$ cat config.mk
export PLATFORM = asap7
export DESIGN_NAME = hazard_scoreboard
export DESIGN_NICKNAME = d
export VERILOG_FILES = /design/src/rtl/hazard_scoreboard_pkg.sv /design/src/rtl/hazard_scoreboard_counter.sv /design/src/rtl/hazard_scoreboard.sv
export SDC_FILE = /design/constraint.sdc
export NUM_CORES = 1
export LEC_CHECK = 0
export ABC_AREA = 1
export ABC_CLOCK_PERIOD_IN_PS = 670
export BUFFER_PORTS_ARGS = -buffer_cell BUFx3_ASAP7_75t_R
export CELL_PAD_IN_SITES_DETAIL_PLACEMENT = 1
export CELL_PAD_IN_SITES_GLOBAL_PLACEMENT = 1
export CORE_ASPECT_RATIO = 1.75
export CORE_MARGIN = 2
export CORE_UTILIZATION = 33
export CORNER = TC
export CTS_CLUSTER_DIAMETER = 30
export CTS_CLUSTER_SIZE = 8
export DETAILED_ROUTE_END_ITERATION = 8
export PLACE_DENSITY_LB_ADDON = 0.1
export SYNTH_ARGS = -nofsm -noshare
export SYNTH_HDL_FRONTEND = slang
export SYNTH_HIERARCHICAL = 1
export SYNTH_MINIMUM_KEEP_SIZE = 0
export SYNTH_SLANG_ARGS = --single-unit
$ cat constraint.sdc
# times in ps, capacitances in fF
create_clock -name clk_i -period 670 [get_ports clk_i]
set_input_delay 0 -clock clk_i [delete_from_list [all_inputs] [get_ports clk_i]]
set_output_delay 0 -clock clk_i [all_outputs]
set_load 0.5 [all_outputs]
$ cat src/rtl/hazard_scoreboard_pkg.sv
// Shared definitions for the RAW-hazard scoreboard.
// The count type and the untracked register index live here.
package hazard_scoreboard_pkg;

    localparam int SB_CNT_W = 2;
    localparam int REG_ZERO = 0;

    typedef logic [SB_CNT_W-1:0] scoreboard_cnt_t;

endpackage

$ cat src/rtl/hazard_scoreboard_counter.sv
// One in-flight write counter: +inc, -dec in the same cycle.
// The result clamps to 0 on underflow and to all-ones on overflow.
module scoreboard_counter
    import hazard_scoreboard_pkg::*;
#(
    parameter int CNT_W = SB_CNT_W,
    parameter int DEC_W = 2
) (
    input  logic             clk_i,
    input  logic             reset_i,
    input  logic             inc,
    input  logic [DEC_W-1:0] dec,
    output logic [CNT_W-1:0] count,
    output logic             nonzero,
    output logic             full,
    output logic             underflow
);

    // Wide enough that count + inc and the difference never wrap.
    localparam int SW = CNT_W + DEC_W + 1;

    logic [SW-1:0]    sum, dec_w, diff;
    logic [CNT_W-1:0] count_next;

    always_comb begin
        sum        = SW'(count) + SW'(inc);
        dec_w      = SW'(dec);
        diff       = sum - dec_w;
        underflow  = dec_w > sum;
        count_next = '0;
        if (!underflow)
            count_next = (diff > SW'({CNT_W{1'b1}})) ? '1 : diff[CNT_W-1:0];
    end

    assign nonzero = |count;
    assign full    = &count;

    always_ff @(posedge clk_i) begin
        if (reset_i) count <= '0;
        else         count <= count_next;
    end

endmodule

$ cat src/rtl/hazard_scoreboard.sv
// RAW-hazard scoreboard: per-register in-flight write counts gate ID->EX issue,
// with squash ports, drain-based serialisation and a saturating stall counter.
module hazard_scoreboard
    import hazard_scoreboard_pkg::*;
#(
    parameter int NUM_REGS   = 32,
    parameter int REG_ADDR_W = $clog2(NUM_REGS),
    parameter int NUM_SRC    = 2,
    parameter int NUM_KILL   = 2,
    parameter int CNT_W      = SB_CNT_W,
    parameter int PERF_W     = 32
) (
    input  logic                           clk_i,
    input  logic                           reset_i,
    input  logic                           issue_valid_i,
    input  logic [NUM_SRC*REG_ADDR_W-1:0]  issue_rs_i,
    input  logic [NUM_SRC-1:0]             issue_rs_used_i,
    input  logic [REG_ADDR_W-1:0]          issue_rd_i,
    input  logic                           issue_rd_we_i,
    output logic                           issue_ready_o,
    input  logic                           retire_valid_i,
    input  logic [REG_ADDR_W-1:0]          retire_rd_i,
    input  logic [NUM_KILL-1:0]            kill_valid_i,
    input  logic [NUM_KILL*REG_ADDR_W-1:0] kill_rd_i,
    input  logic                           drain_i,
    output logic                           drained_o,
    output logic [NUM_REGS-1:0]            busy_o,
    output logic                           error_o,
    output logic [PERF_W-1:0]              stall_count_o
);

    // Up to one retire plus one decrement per kill port per cycle.
    localparam int DEC_W = $clog2(NUM_KILL + 2);

    logic [NUM_REGS-1:0][CNT_W-1:0] cnt;
    logic [NUM_REGS-1:0]            nonzero, full;
    logic [NUM_REGS-1:1]            inc, underflow;
    logic [NUM_REGS-1:1][DEC_W-1:0] dec;
    logic                           rd_tracked, src_hazard, fire;

    assign cnt[REG_ZERO]     = '0;
    assign nonzero[REG_ZERO] = 1'b0;
    assign full[REG_ZERO]    = 1'b0;

    assign rd_tracked = issue_rd_we_i && (issue_rd_i != REG_ADDR_W'(REG_ZERO));

    always_comb begin
        src_hazard = 1'b0;
        for (int k = 0; k < NUM_SRC; k++)
            if (issue_rs_used_i[k] && nonzero[issue_rs_i[k*REG_ADDR_W +: REG_ADDR_W]])
                src_hazard = 1'b1;
    end

    // Readiness looks only at registered counts: a retire frees dependants next cycle.
    assign issue_ready_o = !src_hazard
                        && !(rd_tracked && full[issue_rd_i])
                        && !(drain_i && !drained_o);
    assign fire = issue_valid_i && issue_ready_o;

    always_comb begin
        for (int r = 1; r < NUM_REGS; r++) begin
            inc[r] = fire && rd_tracked && (issue_rd_i == REG_ADDR_W'(r));
            dec[r] = '0;
            if (retire_valid_i && retire_rd_i == REG_ADDR_W'(r))
                dec[r] = dec[r] + DEC_W'(1);
            for (int j = 0; j < NUM_KILL; j++)
                if (kill_valid_i[j] && kill_rd_i[j*REG_ADDR_W +: REG_ADDR_W] == REG_ADDR_W'(r))
                    dec[r] = dec[r] + DEC_W'(1);
        end
    end

    for (genvar r = 1; r < NUM_REGS; r++) begin : g_reg
        scoreboard_counter #(
            .CNT_W (CNT_W),
            .DEC_W (DEC_W)
        ) u_cnt (
            .clk_i     (clk_i),
            .reset_i   (reset_i),
            .inc       (inc[r]),
            .dec       (dec[r]),
            .count     (cnt[r]),
            .nonzero   (nonzero[r]),
            .full      (full[r]),
            .underflow (underflow[r])
        );
    end

    assign busy_o    = nonzero;
    assign drained_o = (cnt == '0);

    always_ff @(posedge clk_i) begin
        if (reset_i) begin
            error_o       <= 1'b0;
            stall_count_o <= '0;
        end else begin
            if (|underflow)
                error_o <= 1'b1;
            if (issue_valid_i && !issue_ready_o && stall_count_o != '1)
                stall_count_o <= stall_count_o + PERF_W'(1);
        end
    end

endmodule

# == Word level (Yosys, flattened, before mapping) ==
# Cells that the tools add are included.
# word_totals
regBits,95
inputBits,40
output_inout_bits,67
word_cells,716
# op_classes
addsub,125
magnitude_cmp,65
eq_ne,125
n_mux,132
n_reduce_logical,236
# ops
op,n
"== test 5 bit, second input constant",64
two-way mux 2 bit,93
"== test 5 x 4 -> 1 bit, second input constant",32
> comparator 2 x 5 -> 1 bit,31
"> comparator 5 x 2 -> 1 bit, second input constant",31
subtractor 5 x 2 -> 5 bit,31
logical AND 1 bit,135
"adder 2 x 1 -> 2 bit, second input constant",62
OR reduction 2 bit,62
adder 2 x 1 -> 3 bit,31
"== test 5 x 3 -> 1 bit, second input constant",16
logical NOT 64 bit,1
AND reduction 2 bit,31
"== test 5 x 2 -> 1 bit, second input constant",8
two-way mux 1 bit,36
"adder 32 x 1 -> 32 bit, second input constant",1
"!= test 32 bit, second input constant",1
OR reduction 31 bit,1
"== test 5 x 1 -> 1 bit, second input constant",4
"< comparator 5 x 6 -> 1 bit, second input constant",3
binary-select mux 1 bit (select 5 bit),3
logical NOT 1 bit,5
nonzero test 5 bit,1

# == Longest topological paths before layout ==
# Gate-level depths: netlist of the first run.
# depth
ltp_word,16
mapped_depth,23
ltp_nobuf,21

# == Modules after synthesis ==
# The synthesis of the first run kept the hierarchy.
# by_module_without_submodules
mod,n_inst,cells_per_inst,area_per_inst_um2,seq_area_each_um2
hazard_scoreboard,1,943,101.652,9.623
scoreboard_counter,31,24,3.120,0.583

# == Worst setup path after synthesis of the first run ==
# No wires, ideal clock.
# synth_timing
path_type,register to register
start,register g_reg[4].u_cnt.count[0]
end,register error_o
setup_time_ps,5.7
arrival_time_ps,625.3
t_required_ps,664.3
slack_ps,39.0
path_stages_with_launch,23
path_buffers,1
synth_period_minus_slack_ps,631.0
path_cell_list,DFFHQNx1 > NAND2x1 > INVx1 > NAND2x1 > NAND2x1 > AOI21x1 > OAI21x1 > AOI21x1 > OAI21x1 > NAND2x1 > NOR2x2 > NAND2x2 > BUFx12f > NOR3x1 > XOR2x1 > NAND2x1 > FAx1 > INVx1 > NOR2x1 > OR4x1 > OR5x1 > OR3x1 > OA21x2
# synth_via
elab_chain_len,15
word_cells_on_any_way,117
classes_between,add/sub (31); order compare (31); mux (8); reduce/logical (47)
# synth_lines
item,line_no,rtl
"start, declared",hazard_scoreboard_counter.sv:13,"output logic [CNT_W-1:0] count,"
"start signal, assigned",hazard_scoreboard_counter.sv:40,else count <= count_next;
OR reduction 2 bit *,hazard_scoreboard_counter.sv:35,assign nonzero = |count;
named net busy_o[4],hazard_scoreboard.sv:27,"output logic [NUM_REGS-1:0] busy_o,"
binary-select mux 1 bit (select 5 bit),hazard_scoreboard.sv:50,if (issue_rs_used_i[k] && nonzero[issue_rs_i[k*REG_ADDR_W +: REG_ADDR_W]])
two-way mux 1 bit (implied by the code),hazard_scoreboard.sv:50,
logical AND 1 bit,hazard_scoreboard.sv:50,
two-way mux 1 bit,hazard_scoreboard.sv:50,
two-way mux 1 bit *,hazard_scoreboard.sv:50,
logical NOT 1 bit *,hazard_scoreboard.sv:55,assign issue_ready_o = !src_hazard
[2 not listed],--,
named net issue_ready_o,hazard_scoreboard.sv:20,"output logic issue_ready_o,"
logical AND 1 bit *,hazard_scoreboard.sv:58,assign fire = issue_valid_i && issue_ready_o;
logical AND 1 bit * (2 in series),hazard_scoreboard.sv:62,inc[r] = fire && rd_tracked && (issue_rd_i == REG_ADDR_W'(r));
named net inc (one bit),hazard_scoreboard.sv:37,"logic [NUM_REGS-1:1] inc, underflow;"
adder 2 x 1 -> 3 bit *,hazard_scoreboard_counter.sv:26,sum = SW'(count) + SW'(inc);
> comparator 2 x 5 -> 1 bit *,hazard_scoreboard_counter.sv:29,underflow = dec_w > sum;
named net underflow (one bit),hazard_scoreboard.sv:37,
OR reduction 31 bit *,hazard_scoreboard.sv:96,if (|underflow)
"end signal, assigned",hazard_scoreboard.sv:93,error_o <= 1'b0;
"end signal, assigned",hazard_scoreboard.sv:97,error_o <= 1'b1;
"end, declared",hazard_scoreboard.sv:28,"output logic error_o,"
# Mark *: on every way through the listed nets, which the timed path passes. The rest lies on a longest branch. The select of a mux whose other input is x is not followed.
# A chain may end at the register's enable or synchronous reset.

# == Worst setup path in the final report of the first run ==
# layout_timing
start,register g_reg[14].u_cnt.count[0]
end,register error_o
# layout_via
elab_chain_len,15
word_cells_on_any_way,117
classes_between,add/sub (31); order compare (31); mux (8); reduce/logical (47)
# layout_lines
item,line_no,rtl
"start, declared",hazard_scoreboard_counter.sv:13,
"start signal, assigned",hazard_scoreboard_counter.sv:40,
OR reduction 2 bit,hazard_scoreboard_counter.sv:35,
binary-select mux 1 bit (select 5 bit),hazard_scoreboard.sv:50,
two-way mux 1 bit (implied by the code),hazard_scoreboard.sv:50,
logical AND 1 bit,hazard_scoreboard.sv:50,
two-way mux 1 bit (2 in series),hazard_scoreboard.sv:50,
logical NOT 1 bit,hazard_scoreboard.sv:55,
logical AND 1 bit,hazard_scoreboard.sv:56,&& !(rd_tracked && full[issue_rd_i])
logical AND 1 bit *,hazard_scoreboard.sv:57,&& !(drain_i && !drained_o);
logical AND 1 bit *,hazard_scoreboard.sv:58,
logical AND 1 bit * (2 in series),hazard_scoreboard.sv:62,
named net inc (one bit),hazard_scoreboard.sv:37,
adder 2 x 1 -> 3 bit *,hazard_scoreboard_counter.sv:26,
> comparator 2 x 5 -> 1 bit *,hazard_scoreboard_counter.sv:29,
named net underflow (one bit),hazard_scoreboard.sv:37,
OR reduction 31 bit *,hazard_scoreboard.sv:96,
# Marks and branches as above.

==> results of run 1 <==
## per-stage QoR
stage / worst slack [ps] / total power, W / util
2_1_floorplan: 39.02 / 0.0003868 / -
3_3_place_gp: 7.002 / 0.0004406 / 0.3557
3_5_place_dp: 4.040 / 0.0004410 / 0.3557
4_1_cts: 1.721 / 0.0005658 / 0.3605
5_1_grt: -0.4547 / 0.0005817 / 0.3634
6_report: 15.19 / 0.0005602 / 0.3634
## metal layers
metal	part of all wire	up-vias	global-route usage
M7	0	-	0
M6	0	0	0
M5	0.017	0	0.01481
M4	0.044	69	0.01569
M3	0.62	452	0.2321
M2	0.32	8349	0.1549
M1	-	5458	-
## power by group through the flow
stage	registers (W)	logic, W	clock network (W)
floorplan	0.000202	0.000185	0
global placement	0.000194	0.000246	0
detailed placement	0.000195	0.000246	0
CTS	0.000188	0.000247	0.000131
global route	0.000188	0.000258	0.000136
finish	0.000187	0.000246	0.000127
## worst max-delay path by stage
stage / end / slack, ps / cells after the start
CTS: error_o / 2 / 22
finish: error_o / 15 / 22
floorplan: error_o / 39 / 22
detailed placement: error_o / 4 / 22
global placement: error_o / 7 / 22
global route: error_o / -0.5 / 22
## critical path: cells and delay by family, from the launching register on
| kind | cells | cell delay (ps) |
|---|---|---|
| compound gates | 3 | 69 |
| xor+xnor | 1 | 38 |
| fa+ha+maj | 1 | 24 |
| buf+inv | 6 | 147 |
| flops | 1 | 65 |
| simple gates | 11 | 293 |
## layout make-up
cell class	instances	area, µm²
multi-input cells	1160	143.1
clock buffers	9	1.575
flip-flops and latches	95	27.70
well taps	238	6.940
repair buffers	211	18.87
inverters	327	16.27
tie cells	1	0.04374
fillers	3634	377.7
clock inverters	7	1.108
## cell families (layout without fill, tap and decap cells)
family,after synthesis,after routing
xor+xnor,123,123
buf+inv,431,554
flops,95,95
fa+ha+maj,61,61
other cells,1,1
compound gates,336,336
simple gates,640,640
## state kept, by name, summed over array words and instances, names as in the netlist
name	count
g.u_cnt/count	62
stall_count_o	32
error_o	1
## layout by cell type, fill, tap and decap left out, types with 4 or more instances in the layout
cell type  instances
INVx2              7
AND2x2            19
AND3x1            22
NOR2x1           115
OR3x1              4
XOR2x2            91
MAJx2              4
INVx1            287
AND5x1            67
OAI21x1          152
OR5x1              4
AO21x1             5
NOR2x2            64
NAND2x2           33
AOI22x1           10
DFFHQNx1          95
AND4x1            20
NOR3x2             4
OA21x2             6
AOI21x1          161
BUFx8              9
BUFx6f             7
NOR3x1            25
BUFx3            204
INVx5             31
NAND3x1           63
XOR2x1            31
NAND2x1          179
OR4x1             19
FAx1              57
INVx3              6
## what timing repair did
item	CTS	global route
gates resized for setup	1	4
setup buffers	0	15
setup endpoints to repair	1	1
pin swaps	0	2
==> results.md, run 1 <==
* Yosys top cell area share at 0.1396
* Wire length on M3 at 3733 µm
* Post-synthesis compound-gate area fraction at 0.1980
* Cell Area, Placed at 211.1 µm²
* Area Growth Syn to Fin at 8.710%
* Worst reg2reg path endpoint: error_o
* Max stage delay on crit path at 65 ps
* Final Slew Violations at 0
* I/O pin count at 107
* Initial DRC Count at 193
* Synth Instances at 1,687
* Gate power share at 0.440
* Worst vdd ir at 0.9719 mV
* Initial Util at 0.3343
* Crit-path max FO at 9
* Critical path cell sequence: BUFx3, INVx5, OR4x1, NOR2x1, NAND2x1, NOR2x1, AOI21x1, INVx1, OAI21x1, NOR2x2, NAND2x2, BUFx6f, BUFx6f, NOR3x2, NAND2x2, XOR2x2, FAx1, INVx1, NOR2x1, OR5x1, OR3x1, OA21x2
* Vias per cell at 6.996
* Area leader, netlist: DFFHQNx1
* Remaining Overflow, GRT at 0
* Hold Violations, Final at 0
* Top cells by count, synth: INVx1, NAND2x1, AOI21x1
* Nets at 1,902
* Power Dens Cells at 2598 nW/µm²
* Non-filler cells, final at 2,048
* Final GP Congestion at 0.5780
* Clock transition at the registers of the reported paths at 22 ps
* Pin count of the biggest net entering global routing at 43
* Clk buf depth at 2
* DP Cell Count at 2,017
* Worst Clk Skew at 5.389 ps
* Finished Cell Area at 215.7 µm²
* Fmax at 1527 MHz
* DR vias at 14,330
* Leakage power total at 200.3 nW
* DR WL/cell at 2.957 µm
* Vias in the first global route at 13,940
* Crit. Startpoint: g_reg[14].u_cnt/count[0]
* # clock sinks at 95
* Hold crit path type: in2reg
* Post-synthesis sequential area ratio at 0.1396
* Seq pwr share at 0.335
* Type of the worst setup path: reg2reg
* Max-slew headroom at 0.4100
* Drt total wl at 6056 µm
* Mean Syn Cell Area at 0.1176 µm²
* Yosys reg bits at 95
* FF-to-FF Start: g_reg[14].u_cnt/count[0]
* Mapped Nets at 1,784
* Hold Crit Endpoint: stall_count_o[7]
* Share of layout cells above drive strength 1 at 0.2713
* Dpl hpwl at 5232 µm
* CP max stage cell: DFFHQNx1
* Switch Pwr at 0.0002364 W
* Top-count cell post-synth: INVx1
* Clock share of power at 0.226
* Yosys warns at 63
* Worst reg-to-reg path cell count at 22
* Main combinational cell family by area after synthesis: simple AND/OR/NAND/NOR gates
* XOR/XNOR share of the synthesized area at 0.1017
* Adder-cell area share of the yosys netlist at 0.06130
* Hold_buf cts at 0
* # port buffers at 105
* Max_cap viols at 0
* Core area at 593.4 µm²
* Antenna diodes at 0
* Most frequent CP cell: NOR2x1
* DIE AREA at 820.9 µm²
* Arrival time of the worst setup path at 714 ps
* Final Cycle Share at 0.9773
* Status: completed
* Mapped Area at 198.4 µm²
* FF-to-FF setup slack at 15 ps
* Tmin final at 654.8 ps
* Setup violations, final at 0
* Routed wl M4 at 266 µm
* CTS tree: done
* Synth unique cells at 38
* Clock Latency Late Sink at 61 ps
* Worst endpoint required time at 730 ps
* Least-Margin Pin Slew at 188.8 ps
* Post-synthesis simple-gate area fraction at 0.3576
* Fin Hold WS at 13.55 ps
* Routed Antenna Nets at 0
* Area contributors post-synth: DFFHQNx1, AOI21x1, OAI21x1
* TritonCTS buffer count at 9
* First-pass GRT wire length at 8744 µm
* Startpoint types: register
* Total GRT Usage at 0.08860
* Die H at 36.43 µm
* Die W at 22.53 µm
* Crit. End Element: register
* Sw Share at 0.4220
* H-Tree Depth at 3
* Asr flop ratio synth at 0
* Setup_tns at 0 ps
* M2 wire length at 1954 µm
* Hold Crit Start: reset_i
* CTS Root Cell: BUFx8
* Hold Crit Depth at 2
* Rows at 119
* Drt pass-1 iters at 4
* Primary FF master, synth: DFFHQNx1
* P_int at 0.0003236 W
* DRC at 0
Power figures use the tool's default switching activity.
==> run 2, diff against run 1 <==
- CORE_UTILIZATION: 33 -> 37
- SLEW_MARGIN: default -> 20
==> run 2 against run 1 <==
  * Sequential cell count is the same
  * Via count decreased by 1.1%
  * Clock skew decreased by 0.18 ps
  * Final area grew 0.25%
  * Count of clock-buffer cells in the layout up 1
  * Wire length down 4.8%
  * Global-route usage rose by 0.51 points
  * Core utilization grew 4.6 points
  * Final cell count decreased by 0.88%
  * Clock power hardly changed
  * Worst hold slack lost 9.2 ps
  * Largest cell class unchanged
  * Highest routed layer unchanged
==> results.md, run 2 (synthesis results as in run 1) <==
* DIE AREA at 744.6 µm² (was 820.9 µm²)
* Clock share of power at 0.230 (was 0.226)
* Delay-heaviest family, CP: simple AND/OR/NAND/NOR gates (unchanged)
* Final Util at 0.4099 (was 0.3634)
* Die H at 34.63 µm (was 36.43 µm)
* Hold Crit Start: reset_i (unchanged)
* P_int at 0.0003265 W (was 0.0003236 W)
* Seq pwr share at 0.333 (was 0.335)
* Final GP Congestion at 0.5835 (was 0.5780)
* DRC at 0 (unchanged)
* CP max stage cell: DFFHQNx1 (unchanged)
* Setup_tns at 0 ps (unchanged)
* Tmin final at 649.8 ps (was 654.8 ps)
* Drt total wl at 5768 µm (was 6056 µm)
* DR vias at 14,170 (was 14,330)
* Hold crit path type: in2reg (unchanged)
* Final Slew Violations at 0 (unchanged)
* Hold Crit Endpoint: g_reg[20].u_cnt/count[0] (was stall_count_o[7])
* Final setup margin at 20.24 ps (was 15.19 ps)
* Leakage power total at 200.5 nW (was 200.3 nW)
* Remaining Overflow, GRT at 0 (unchanged)
* CTS tree: done (unchanged)
* Status: completed (unchanged)
* Sw Share at 0.4206 (was 0.4220)
* Routed Antenna Nets at 0 (unchanged)
* First-pass GRT wire length at 8436 µm (was 8744 µm)
* Switch Pwr at 0.0002372 W (was 0.0002364 W)
* Dpl hpwl at 4986 µm (was 5232 µm)
* Hold_buf cts at 0 (unchanged)
* Initial Util at 0.3761 (was 0.3343)
* Commonest cells after routing, fill and taps aside: INVx1, BUFx3, NAND2x1, AOI21x1, OAI21x1 (unchanged)
* Largest Register: g.u_cnt/count (unchanged)
* Max-slew headroom at 0.3026 (was 0.4100)
* Rows at 112 (was 119)
* Top Registers: g.u_cnt/count (62), stall_count_o (32), error_o (1) (unchanged)
* CTS Root Cell: BUFx8 (unchanged)
* # clock sinks at 95 (unchanged)
* Max_cap viols at 0 (unchanged)
* Least-Margin Pin Slew at 223.2 ps (was 188.8 ps)
* Pin count of the biggest net entering global routing at 40 (was 43)
* Area Growth Syn to Fin at 8.981% (was 8.710%)
* Hold Crit Depth at 4 (was 2)
* Die W at 21.50 µm (was 22.53 µm)
* Max reg flops at 62 (unchanged)
* Arrival time of the worst setup path at 706 ps (was 714 ps)
* Clk buf depth at 2 (unchanged)
* I/O pin count at 107 (unchanged)
* Type of the worst setup path: reg2reg (unchanged)
* Fin Hold WS at 4.340 ps (was 13.55 ps)
* Vias in the first global route at 14,110 (was 13,940)
* RSZ-0062 raised after global routing: false
* Share of layout cells above drive strength 1 at 0.2735 (was 0.2713)
* FF-to-FF Start: g_reg[29].u_cnt/count[0] (was g_reg[14].u_cnt/count[0])
* Initial DRC Count at 214 (was 193)
* Hold Violations, Final at 0 (unchanged)
* Fmax at 1539 MHz (was 1527 MHz)
* Worst vdd ir at 1.077 mV (was 0.9719 mV)
* Total GRT Usage at 0.09366 (was 0.08860)
* Critical path buffers and inverters at 5 (was 6)
* FF-to-FF setup slack at 20 ps (was 15 ps)
* Worst endpoint required time at 726 ps (was 730 ps)
* Gate power share at 0.438 (was 0.440)
* Most frequent CP cell: NOR2x1 (unchanged)
* TritonCTS buffer count at 9 (unchanged)
* Finished Cell Area at 216.2 µm² (was 215.7 µm²)
* Clock transition at the registers of the reported paths at 22 ps (about the same)
* H-Tree Depth at 3 (unchanged)
* Worst reg2reg path endpoint: error_o (unchanged)
* Antenna diodes at 0 (unchanged)
* Final Cycle Share at 0.9698 (was 0.9773)
* Power Dens Cells at 2608 nW/µm² (was 2598 nW/µm²)
* Crit-path max FO at 5 (was 9)
* Cell Area, Placed at 210.7 µm² (was 211.1 µm²)
* Startpoint types: register (unchanged)
* Vias per cell at 6.980 (was 6.996)
* Crit. End Element: register (unchanged)
* Clock Latency Late Sink at 62 ps (was 61 ps)
* Worst reg-to-reg path cell count at 22 (unchanged)
* Worst Clk Skew at 5.206 ps (was 5.389 ps)
* DR WL/cell at 2.841 µm (was 2.957 µm)
* Fillers at 3,447 (was 3,634)
* Setup slack at placement at -8.848 ps (was 4.040 ps)
* Commonest non-fill, non-tap cell in the layout: INVx1 (unchanged)
* Drt pass-1 iters at 4 (unchanged)
* Setup violations, final at 0 (unchanged)
* Nets at 1,898 (was 1,902)
* Critical path cell sequence: BUFx3, INVx5, OR4x1, NOR2x1, NAND2x1, NOR2x1, AOI21x1, INVx1, OAI21x1, NOR2x2, NAND2x2, BUFx3, NOR3x1, XOR2x1, NAND2x1, FAx1, INVx1, NOR2x1, OR4x1, OR5x1, OR3x1, OA21x2 (was BUFx3, INVx5, OR4x1, NOR2x1, NAND2x1, NOR2x1, AOI21x1, INVx1, OAI21x1, NOR2x2, NAND2x2, BUFx6f, BUFx6f, NOR3x2, NAND2x2, XOR2x2, FAx1, INVx1, NOR2x1, OR5x1, OR3x1, OA21x2)
* # port buffers at 105 (unchanged)
* Max stage delay on crit path at 68 ps (was 65 ps)
* Core area at 527.4 µm² (was 593.4 µm²)
run 2: power groups by stage:
stage	logic [W]	registers, W	clock network, W
after detailed placement	0.000245	0.000194	0
after global placement	0.000245	0.000194	0
after global routing	0.000259	0.000188	0.000137
final	0.000247	0.000187	0.000130
after CTS	0.000247	0.000188	0.000131
after floorplan	0.000185	0.000202	0
run 2: layer usage:
metal  wire length, µm  global-route usage
M7                   0                   0
M6                   0                   0
M5                 137             0.02080
M4                 267             0.01497
M3                3465              0.2384
M2                1898              0.1689
run 2: area by class of cell:
| class | count | area, µm² | share of cell area |
|---|---|---|---|
| well taps | 224 | 6.532 | 0.03021 |
| repair buffers | 207 | 18.81 | 0.08700 |
| flip-flops and latches | 95 | 27.70 | 0.1281 |
| multi-input cells | 1160 | 143.9 | 0.6657 |
| inverters | 327 | 16.27 | 0.07526 |
| clock buffers | 10 | 1.691 | 0.007823 |
| tie cells | 1 | 0.04374 | 0.0002023 |
| clock inverters | 6 | 1.225 | 0.005665 |
run 2: worst max-delay path by stage:
stage,cells after the start,to,start
2_1_floorplan,22,error_o,g_reg[4].u_cnt/count[0]
3_3_place_gp,22,error_o,g_reg[29].u_cnt/count[0]
3_5_place_dp,22,error_o,g_reg[29].u_cnt/count[0]
4_1_cts,22,error_o,g_reg[29].u_cnt/count[0]
5_1_grt,22,error_o,g_reg[29].u_cnt/count[0]
6_report,22,error_o,g_reg[29].u_cnt/count[0]
run 2: stage by stage:
stage | instances | total power [W]
floorplan | 1687 | 0.0003868
global placement | 2004 | 0.0004391
detailed placement | 2004 | 0.0004399
CTS | 2022 | 0.0005653
global route | 2030 | 0.0005836
finish | 2030 | 0.0005638
run 2: worst reg2reg max path, delay by kind of cell (launching register included):
| family | cells | stage delay (ps) |
|---|---|---|
| AND/OR/NAND/NOR | 12 | 331 |
| buffers and inverters | 5 | 112 |
| flip-flops | 1 | 68 |
| AO/OA/AOI/OAI | 3 | 60 |
| XOR/XNOR | 1 | 45 |
| adder cells (fa/ha/maj) | 1 | 31 |
run 2: timing repair:
action | in CTS | in global routing
cloned | 0 | 0
resized for setup | 3 | 15
setup buffers | 2 | 8
pin swaps | 1 | 4
setup endpoints to repair | 1 | 1
==> run 3, diff against run 2 <==
- PLACE_DENSITY: default -> 0.7
- PLACE_DENSITY_LB_ADDON: 0.1 -> default
==> run 3 against run 2 <==
  * Combinational power barely moved
  * Wire length fell by 3.0%
  * Global-route usage fell by 0.27 points
  * Critical path depth did not move
  * Highest routed layer unchanged
  * Count of clock-buffer cells in the layout rose by 3
  * Fmax fell by 0.14%
  * Clock skew fell by 0.39 ps
  * Sequential share of layout area barely moved
==> results.md, run 3 (synthesis results as in run 1) <==
* Status: completed (unchanged)
* Finished Cell Area at 215.5 µm² (was 216.2 µm²)
* Cell Area, Placed at 210.6 µm² (was 210.7 µm²)
* Initial Util at 0.3761 (unchanged)
* Core area at 527.4 µm² (unchanged)
* CTS Root Cell: BUFx8 (unchanged)
* Fmax at 1537 MHz (was 1539 MHz)
* Fillers at 3,425 (was 3,447)
* Worst endpoint required time at 726 ps (about the same)
* Initial DRC Count at 160 (was 214)
* Worst Clk Skew at 4.811 ps (was 5.206 ps)
* Crit. End Element: register (unchanged)
* Antenna diodes at 0 (unchanged)
* Pin count of the biggest net entering global routing at 42 (was 40)
* Clk buf depth at 2 (unchanged)
* Die W at 21.50 µm (unchanged)
* Max reg flops at 62 (unchanged)
* Drt total wl at 5595 µm (was 5768 µm)
* Hold_buf cts at 0 (unchanged)
* Leakage power total at 200.1 nW (was 200.5 nW)
* Remaining Overflow, GRT at 0 (unchanged)
* Commonest non-fill, non-tap cell in the layout: INVx1 (unchanged)
* Startpoint types: register (unchanged)
* Top Registers: g.u_cnt/count (62), stall_count_o (32), error_o (1) (unchanged)
* Clock transition at the registers of the reported paths at 21 ps (was 22 ps)
* Final Slew Violations at 0 (unchanged)
* # port buffers at 105 (unchanged)
* Least-Margin Pin Slew at 194.1 ps (was 223.2 ps)
* Nets at 1,893 (was 1,898)
* Final Cycle Share at 0.9711 (was 0.9698)
* I/O pin count at 107 (unchanged)
* Max-slew headroom at 0.3935 (was 0.3026)
* Vias in the first global route at 14,140 (was 14,110)
* Power Dens Cells at 2684 nW/µm² (was 2608 nW/µm²)
* Rows at 112 (unchanged)
* Non-filler cells, final at 2,023 (was 2,030)
* Die H at 34.63 µm (unchanged)
* Vias per cell at 7.075 (was 6.980)
* DR vias at 14,310 (was 14,170)
* First-pass GRT wire length at 8301 µm (was 8436 µm)
* DR WL/cell at 2.766 µm (was 2.841 µm)
* Share of layout cells above drive strength 1 at 0.2696 (was 0.2735)
* Worst vdd ir at 1.164 mV (was 1.077 mV)
* Total GRT Usage at 0.09097 (was 0.09366)
* Setup_tns at 0 ps (unchanged)
* Tmin final at 650.6 ps (was 649.8 ps)
* H-Tree Depth at 3 (unchanged)
* Arrival time of the worst setup path at 706 ps (about the same)
* Dpl hpwl at 4843 µm (was 4986 µm)
* # clock sinks at 95 (unchanged)
* Type of the worst setup path: reg2reg (unchanged)
* Routed Antenna Nets at 0 (unchanged)
* Hold crit path type: in2reg (unchanged)
* Clock Latency Late Sink at 60 ps (was 62 ps)
* TritonCTS buffer count at 9 (unchanged)
* Drt pass-1 iters at 4 (unchanged)
* Fin Hold WS at 2.698 ps (was 4.340 ps)
* Commonest cells after routing, fill and taps aside: INVx1, BUFx3, NAND2x1, AOI21x1, OAI21x1 (unchanged)
* DRC at 0 (unchanged)
* Area Growth Syn to Fin at 8.622% (was 8.981%)
* Max_cap viols at 0 (unchanged)
* Hold Violations, Final at 0 (unchanged)
* DP Cell Count at 2,003 (was 2,004)
* Setup violations, final at 0 (unchanged)
* DIE AREA at 744.6 µm² (unchanged)
* Crit-path max FO at 11 (was 5)
* CTS tree: done (unchanged)
* Final GP Congestion at 0.6127 (was 0.5835)
* Largest Register: g.u_cnt/count (unchanged)
## run 3: power by group
| part | switching, W | internal, W | total, W |
|---|---|---|---|
| Clock | 0.0000646 | 0.0000804 | 0.000145 |
| Combinational | 0.000155 | 0.0000902 | 0.000246 |
| Sequential | 0.00000625 | 0.000181 | 0.000188 |
## run 3: area by class of cell
cell class                 count  area (µm²)  area share
inverter                     327       16.27     0.07551
multi-input combinational   1160       143.9      0.6677
clock inverter                 1     0.07290   0.0003383
tie                            1     0.04374   0.0002030
clock buffer                  13       2.639     0.01225
timing repair buffer         202       18.34     0.08512
tap                          224       6.532     0.03031
sequential                    95       27.70      0.1286
## run 3: timing repair
action                                  in CTS  in global routing
pin swaps                                    0                  3
endpoints found under the setup margin       1                  1
setup buffers                                0                  6
resized for setup                            1                 15
## run 3: worst paths after layout
kind	startpoint	end	slack, ps	cells after the start
max	g_reg[14].u_cnt/count[1]	error_o	19	22
min	reset_i	g_reg[24].u_cnt/count[0]	3	4
max reg2reg	g_reg[14].u_cnt/count[1]	error_o	19	22
min reg2reg	stall_count_o[31]	stall_count_o[31]	54	1
## run 3: metal layers
layer | global-route usage | wire, µm
M6 | 0 | 0
M4 | 0.01927 | 332
M7 | 0 | 0
M5 | 0.02197 | 168
M2 | 0.1567 | 1688
M3 | 0.2329 | 3406
## run 3: critical path, stage by stage (launching register included)
cell and delay (ps):
DFFHQNx1 58, BUFx3 31, INVx1 11, OR4x1 40, NOR2x1 20, NAND2x1 14
NOR2x1 18, AOI21x1 20, INVx1 17, OAI21x1 21, NOR2x2 23, NAND2x2 15
BUFx6f 29, NOR3x2 26, NAND2x2 20, XOR2x2 39, FAx1 27, INVx1 28
NOR2x1 26, OR4x1 45, OR5x1 48, OR3x1 31, OA21x2 24
## run 3: through the flow
stage | util | setup slack [ps] | power (W)
after global placement | 0.3993 | 11.33 | 0.0004357
after CTS | 0.4047 | 3.155 | 0.0005782
after global routing | 0.4085 | -2.584 | 0.0005959
after floorplan | - | 39.02 | 0.0003868
after detailed placement | 0.3993 | 4.515 | 0.0004379
final | 0.4085 | 19.36 | 0.0005784
